File: src/rtl/ext_hold_ctrl_pkg.sv
// Shared types for the external-control hold block.
//   ext_ctrl_state_t : FSM state encoding (RUN, DRAIN, HALTED, SLEEP, RESTART)
//   park_reason_t    : why the pipeline is being drained (debug halt or wait instruction)
//   restart_load()   : restart counter load value for a given restart length
package ext_hold_ctrl_pkg;

  typedef logic [2:0] ext_ctrl_state_t;

  localparam ext_ctrl_state_t StRun     = 3'd0;
  localparam ext_ctrl_state_t StDrain   = 3'd1;
  localparam ext_ctrl_state_t StHalted  = 3'd2;
  localparam ext_ctrl_state_t StSleep   = 3'd3;
  localparam ext_ctrl_state_t StRestart = 3'd4;

  typedef enum logic {
    ReasonHalt  = 1'b0,
    ReasonSleep = 1'b1
  } park_reason_t;

  // Restart length is at most 15 cycles, so a 4-bit down-counter suffices.
  localparam int unsigned RestartCntW = 4;

  // The counter is loaded with length-1 and RESTART is left when it reads zero,
  // so RESTART lasts exactly `cycles` cycles.
  function automatic logic [RestartCntW-1:0] restart_load(input int unsigned cycles);
    return RestartCntW'(cycles - 32'd1);
  endfunction

endpackage

File: src/rtl/ext_hold_ctrl_sat_counter.sv
// Saturating up-counter with synchronous clear.
// Ports:
//   clk   : clock
//   reset : asynchronous active-low reset, clears the count
//   clr   : synchronous clear (priority over en)
//   en    : increment by one this cycle, sticking at all-ones
//   count : current count
module ext_hold_ctrl_sat_counter #(
  parameter int unsigned Width = 32
) (
  input  logic             clk,
  input  logic             reset,
  input  logic             clr,
  input  logic             en,
  output logic [Width-1:0] count
);

  logic [Width-1:0] count_q;

  always_ff @(posedge clk or negedge reset) begin
    if (!reset) begin
      count_q <= '0;
    end else if (clr) begin
      count_q <= '0;
    end else if (en && (count_q != '1)) begin
      count_q <= count_q + Width'(1);
    end
  end

  assign count = count_q;

endmodule

File: src/rtl/ext_hold_ctrl.sv
// External-control hold and wakeup generation for the decode stage.
// Arbitrates a level debugger halt against a wait-instruction sleep, drains the
// pipeline before parking, and restarts decode on halt release or wake event.
// Ports:
//   clk        : core clock
//   reset      : asynchronous active-low reset
//   halt_req   : debugger halt request (level)
//   sleep_req  : wait instruction reached decode (single-cycle pulse)
//   pipe_empty : nothing in flight, load/store unit ready
//   event_in   : wake event (level or pulse)
//   hold_ext   : hold request to decode
//   wakeup     : one-cycle pulse at the start of a restart
//   halted     : parked by debugger
//   sleeping   : parked by wait instruction
//   sleep_cnt  : total cycles spent asleep, saturating
// All outputs are decoded from registered state only.
module ext_hold_ctrl
  import ext_hold_ctrl_pkg::*;
#(
  parameter int unsigned RESTART_CYCLES = 2,  // legal range 1..15
  parameter int unsigned CNT_W          = 32
) (
  input  logic             clk,
  input  logic             reset,
  input  logic             halt_req,
  input  logic             sleep_req,
  input  logic             pipe_empty,
  input  logic             event_in,
  output logic             hold_ext,
  output logic             wakeup,
  output logic             halted,
  output logic             sleeping,
  output logic [CNT_W-1:0] sleep_cnt
);

  localparam logic [RestartCntW-1:0] RestartLoad = restart_load(RESTART_CYCLES);

  ext_ctrl_state_t        state_q, state_d;
  park_reason_t           reason_q, reason_d;
  park_reason_t           reason_eff;
  logic                   evt_q, evt_d;
  logic [RestartCntW-1:0] rcnt_q, rcnt_d;

  always_ff @(posedge clk or negedge reset) begin
    if (!reset) begin
      state_q  <= StRun;
      reason_q <= ReasonHalt;
      evt_q    <= 1'b0;
      rcnt_q   <= '0;
    end else begin
      state_q  <= state_d;
      reason_q <= reason_d;
      evt_q    <= evt_d;
      rcnt_q   <= rcnt_d;
    end
  end

  always_comb begin
    state_d    = state_q;
    reason_d   = reason_q;
    evt_d      = evt_q;
    rcnt_d     = rcnt_q;
    reason_eff = reason_q;

    unique case (state_q)
      StRun: begin
        // Halt wins over a simultaneous sleep request; the sleep is dropped.
        if (halt_req) begin
          state_d  = StDrain;
          reason_d = ReasonHalt;
        end else if (sleep_req) begin
          state_d  = StDrain;
          reason_d = ReasonSleep;
        end
      end

      StDrain: begin
        reason_eff = halt_req ? ReasonHalt : reason_q;
        reason_d   = reason_eff;
        if ((reason_eff == ReasonSleep) && event_in) begin
          evt_d = 1'b1;
        end
        if (pipe_empty) begin
          evt_d = 1'b0;
          if (reason_eff == ReasonHalt) begin
            state_d = StHalted;
          end else if (evt_q || event_in) begin
            // Wake event arrived while draining: skip SLEEP altogether.
            state_d = StRestart;
            rcnt_d  = RestartLoad;
          end else begin
            state_d = StSleep;
          end
        end
      end

      StHalted: begin
        if (!halt_req) begin
          state_d = StRestart;
          rcnt_d  = RestartLoad;
        end
      end

      StSleep: begin
        // Pipeline is already empty, so a halt parks directly.
        if (halt_req) begin
          state_d  = StHalted;
          reason_d = ReasonHalt;
        end else if (event_in) begin
          state_d = StRestart;
          rcnt_d  = RestartLoad;
        end
      end

      StRestart: begin
        if (halt_req) begin
          state_d  = StDrain;
          reason_d = ReasonHalt;
        end else if (rcnt_q == '0) begin
          state_d = StRun;
        end else begin
          rcnt_d = rcnt_q - RestartCntW'(1);
        end
      end

      default: begin
        state_d = StRun;
      end
    endcase
  end

  assign hold_ext = (state_q != StRun);
  assign halted   = (state_q == StHalted);
  assign sleeping = (state_q == StSleep);
  // Counter still holds its load value only in the first restart cycle.
  assign wakeup   = (state_q == StRestart) && (rcnt_q == RestartLoad);

  ext_hold_ctrl_sat_counter #(
    .Width(CNT_W)
  ) u_sleep_cnt (
    .clk  (clk),
    .reset(reset),
    .clr  (1'b0),
    .en   (state_q == StSleep),
    .count(sleep_cnt)
  );

endmodule

File: config.mk
export PLATFORM = ihp-sg13g2
export DESIGN_NAME = ext_hold_ctrl
export DESIGN_NICKNAME = d
export VERILOG_FILES = /design/src/rtl/ext_hold_ctrl_pkg.sv /design/src/rtl/ext_hold_ctrl_sat_counter.sv /design/src/rtl/ext_hold_ctrl.sv
export SDC_FILE = /design/constraint.sdc
export NUM_CORES = 1
export LEC_CHECK = 0
export BUFFER_PORTS_ARGS = -buffer_cell sg13g2_buf_4
export CAP_MARGIN = 40
export CORE_MARGIN = 25
export CORE_UTILIZATION = 30
export CTS_BUF_LIST = sg13g2_buf_8
export CTS_CLUSTER_DIAMETER = 150
export CTS_CLUSTER_SIZE = 5
export DETAILED_ROUTE_END_ITERATION = 8
export GPL_TIMING_DRIVEN = 1
export SETUP_SLACK_MARGIN = 0.15
export SYNTH_ARGS = -nofsm -noshare
export SYNTH_HDL_FRONTEND = slang
export SYNTH_SLANG_ARGS = --single-unit
File: constraint.sdc
create_clock -name clk -period 1.73 [get_ports clk]
set_clock_uncertainty 0.1 [all_clocks]
set_input_delay 0.173 -clock clk [delete_from_list [all_inputs] [get_ports clk]]
set_output_delay 0.173 -clock clk [all_outputs]
set_load 0.01 [all_outputs]
Word level (Yosys, flattened, before mapping):

Index checks and enable logic that the tools add are counted.

* bits in registers: 41
* input bits: 6
* word-level logic and storage cells: 65

* add/sub/neg operators: 2
* eq/ne operators: 17
* mux-type cells: 26
* reductions and logical operators: 15

Operators by type and width (number)
* adder 32 x 1 -> 32 bit (second input constant): 1
* two-way mux 4 bit: 8
* != test 32 bit (second input constant): 1
* two-way mux 3 bit: 10
* != test 2 bit (second input constant): 8
* one-hot mux 4 bit (4 select lines): 1
* one-hot mux 3 bit (5 select lines): 1
* != test 3 bit (second input constant): 3
* AND reduction 9 bit: 1
* == test 3 x 2 -> 1 bit (second input constant): 2
* two-way mux 1 bit: 5
* AND reduction 5 bit: 1
* == test 4 x 1 -> 1 bit (second input constant): 1
* zero test 4 bit: 1
* AND reduction 2 bit: 2
* nonzero test 2 bit: 2
* nonzero test 4 bit: 1
* subtractor 4 x 1 -> 4 bit (second input constant): 1
* == test 3 x 1 -> 1 bit (second input constant): 1
* == test 3 bit (second input constant): 1
* logical AND 1 bit: 3
* zero test 3 bit: 1
* nonzero test 3 bit: 1
* OR reduction 3 bit: 1
* other kinds (2): 2

Logic depth before layout (Yosys ltp):

* word-level depth: 5
* gate-level depth with buffers: 7
* gate-level depth less buffers: 6

By module:

From an unflattened synthesis, not the netlist that was laid out.

* cell total of the unflattened synthesis: 260
* area, all modules: 4156.7 um2

Modules (own cells, without submodules)
* ext_hold_ctrl_sat_counter: instances 1, cells an instance 190, area each 3155.2 um2, sequential area each 1567.6 um2
* ext_hold_ctrl: instances 1, cells an instance 70, area each 1001.4 um2, sequential area each 440.9 um2

Worst setup path after synthesis:

Ideal clock, no wire load.

* kind: register to register
* start: reg u_sleep_cnt.count_q[8], in the netlist u_sleep_cnt.count[8]
* end: reg u_sleep_cnt.count_q[20], in the netlist u_sleep_cnt.count[20]
* library setup time: 124 ps
* arrival: 1195 ps
* data required time: 1506 ps
* slack: 312 ps
* stages on the path, launching flop included: 6
* clock period less this slack: 1418 ps
* path through: dfrbpq_1 > and4_1 > nand4_1 > nor4_2 > nand4_1 > xnor2_1

* cells in the longest elaborated chain, start to end: 2

RTL lines
* start: declaration: RTL line ext_hold_ctrl_sat_counter.sv:18 `logic [Width-1:0] count_q;`
* start signal: assignment: RTL line ext_hold_ctrl_sat_counter.sv:26 `count_q <= count_q + Width'(1);`
* parallel branches: the longest is 2 deep, another holds adder 32 x 1 -> 32 bit

Several ways; the timed one is not identified.
A chain may end at the register's enable or synchronous reset.

Worst setup path after layout:

* start: reg u_sleep_cnt.count_q[19], in the netlist u_sleep_cnt.count[19]
* end: reg u_sleep_cnt.count_q[30], in the netlist u_sleep_cnt.count[30]

Same word-level chain as after synthesis.

==> out/metrics.yaml <==
status: "complete, no violations"
syn_area_per_cell_um2: 17.5
clkTransAtPathRegs_ns: 0.03
fin_nets: 298
yosysTopAreaCellShare_pct: 50.9
drv_cap: 0
min_from: "pipe_empty"
cts-buffers-inserted: 9
hold-worst-slack_ns: 0.0649
wl_metal2_mm: 3.99
worstMarginPinSlew_ns: 0.323
io_buffer_count: 41
die_y_um: 165
clock_path_buffers: 2
yosys_warnings: 1
grt_pass1_wl_mm: 12.1
grt_overflow: 0
period_needed_ns: 1.47
slew_headroom_pct: 87.1
ir_worst_vdd_v: 0.00847
r2r_end: "u_sleep_cnt.count[30]"
die-area_um2: 27100
cellLeakagePower_nw: 506
rsz0062_at_grt: "false"
antenna_found_initial: 0
synth-seq-area-share_pct: 50.9
wl_metal3_mm: 3.60
fanout_violations: 0
grt_max_degree: 9
wl_per_cell_um: 25.7
crit_type: "reg2reg"
n_tap_cell: 0
coreArea_um2: 12500
dp_hpwl_mm: 5.92
syn_inst: 226
path_max_fanout: 7
slew_violations: 0
min_period_over_period_pct: 84.7
dpl.cell_count: 278
fin_util_pct: 38.8
fmax_mhz: 682
grt_pass1_vias: 1938
crit_slowest_cell: "and4_1"
antenna_left: 0
tns_ns: 0
p_total_mw: 2.68
fp.dieW_um: 165
setup_viol: 0
cellPowerDensity_nw_per_um2: 552
synth_fp_nets: 232
drt-initial-drc-count: 123
drt_first_pass_iters: 4
final_common_cell: "buf_4"
r2r_slack_ns: 0.26
synth_cell_types: 33
r2r_start: "u_sleep_cnt.count[19]"
initial_utilization_pct: 31.5
path_cells: "and4_1 > nand4_1 > nor4_2 > buf_2 > nand3_1 > mux2_1"
wl_metal4_um: 51
cts_resized: 0
hp-class: "in2reg"
synthTopCellsByArea: "dfrbpq_1 (51%), xnor2_1 (5.5%), nand4_1 (4.7%), nand3_1 (4.1%), nand2_1 (3.3%)"
layout_common_cells: "buf_4 (42), dfrbpq_1 (41), nand2_1 (18), nand3_1 (18), buf_1 (18)"
num_rows: 29
ys_ff_latch: 41
insertion_delay_ns: 0.17
diodes: 0
drive_gt1_share_pct: 19.9
num_vias: 1834
grt.total_usage_pct: 4.03
cp.required_ns: 1.69
gp_congestion: 0.479
htree_levels: 3
worst_ep_arrival_time_ns: 1.42
synth_top_area_cell: "dfrbpq_1"
netlist_area_um2: 3950
hold_depth: 2
critPathCaptureType: "flop"
cp_slowest_stage_delay_ns: 0.24
cts_tree: "done"
wirelength_mm: 7.64
cts_setup_buffers: 0
holdPathEnd: "evt_q"
vias_per_cell: 6.18
reg2regPathDepth: 6
cts.sinks: 41
stdcell_count: 297
drc: 0
finalHoldViolations: 0
setup.worst_path.start_class: "flop"
cts_hold_buf: 0
root_buffer: "buf_8"
io_pins: 42
syn_to_final_growth_pct: 23.2
## cell families after synthesis
group | Yosys count | share of synthesized area [%]
muxes | 4 | 1.84
AOI/OAI and AO/OA | 30 | 7.58
xor gates and xnor gates | 19 | 6.98
and+or+nand+nor | 119 | 29.5
DFF | 41 | 50.9
buffers and inverters | 13 | 3.22
## cells in the mapped netlist (all sizes together)
cell type  count
a21o           2
a21oi         12
a221oi         3
a22oi          2
and2          10
and3           2
and4           4
buf            7
dfrbpq        41
inv            6
mux2           4
nand2         18
nand2b         5
nand3         18
nand3b         1
nand4         17
nor2          12
nor2b          8
nor3           9
nor4           9
o21ai         11
or2            3
or3            1
or4            2
xnor2         15
xor2           4
## registers in the layout (all words and copies together), names as in the netlist
register and flops:
state_q 3, reason_q 1, evt_q 1, u_sleep_cnt.count 32
rcnt_q 4
## layout make-up
cell class              count  area (um^2)
inverters                   6         32.7
clock buffers               9          212
multi-input cells         172         1810
fillers                   788         7660
flip-flops and latches     41         2010
repair buffers             62          758
clock inverters             7         38.1
## layer usage
metal,vias up,part of all wire [%],global-route usage (%)
Metal2,831,52,9.78
Metal3,12,47,6.68
Metal5,-,0,0
Metal1,991,-,-
Metal4,0,0.67,0
## report_power, final
group          internal, mW  total, mW  switching, mW
clock                 0.394      0.657          0.262
combinational         0.230      0.484          0.253
sequential             1.45       1.54         0.0907
total                  2.08       2.68          0.606
## per-stage QoR
step                      worst slack [ns]  area (um^2)
after floorplan                      0.312         3950
after global placement               0.236         4580
after detailed placement             0.176         4580
after CTS                            0.152         4830
after global routing                 0.143         4860
final                                0.265         4860
## worst max-delay path, delay by kind of cell, from the launching register on
kind          cells  cell delay (ns)
simple gates      4             0.72
buf+inv           1             0.14
mux               1             0.15
flops             1             0.23
## how the worst max path moves through the flow
stage	start	endpoint	slack (ns)	cells after the start
after floorplan	u_sleep_cnt.count[8]	u_sleep_cnt.count[20]	0.31	5
after global placement	u_sleep_cnt.count[10]	u_sleep_cnt.count[20]	0.24	5
after detailed placement	u_sleep_cnt.count[8]	u_sleep_cnt.count[20]	0.18	5
after CTS	u_sleep_cnt.count[8]	u_sleep_cnt.count[20]	0.15	5
after global routing	u_sleep_cnt.count[8]	u_sleep_cnt.count[7]	0.14	7
final	u_sleep_cnt.count[19]	u_sleep_cnt.count[30]	0.26	6
No activity file was read; power rests on OpenSTA's default activity.
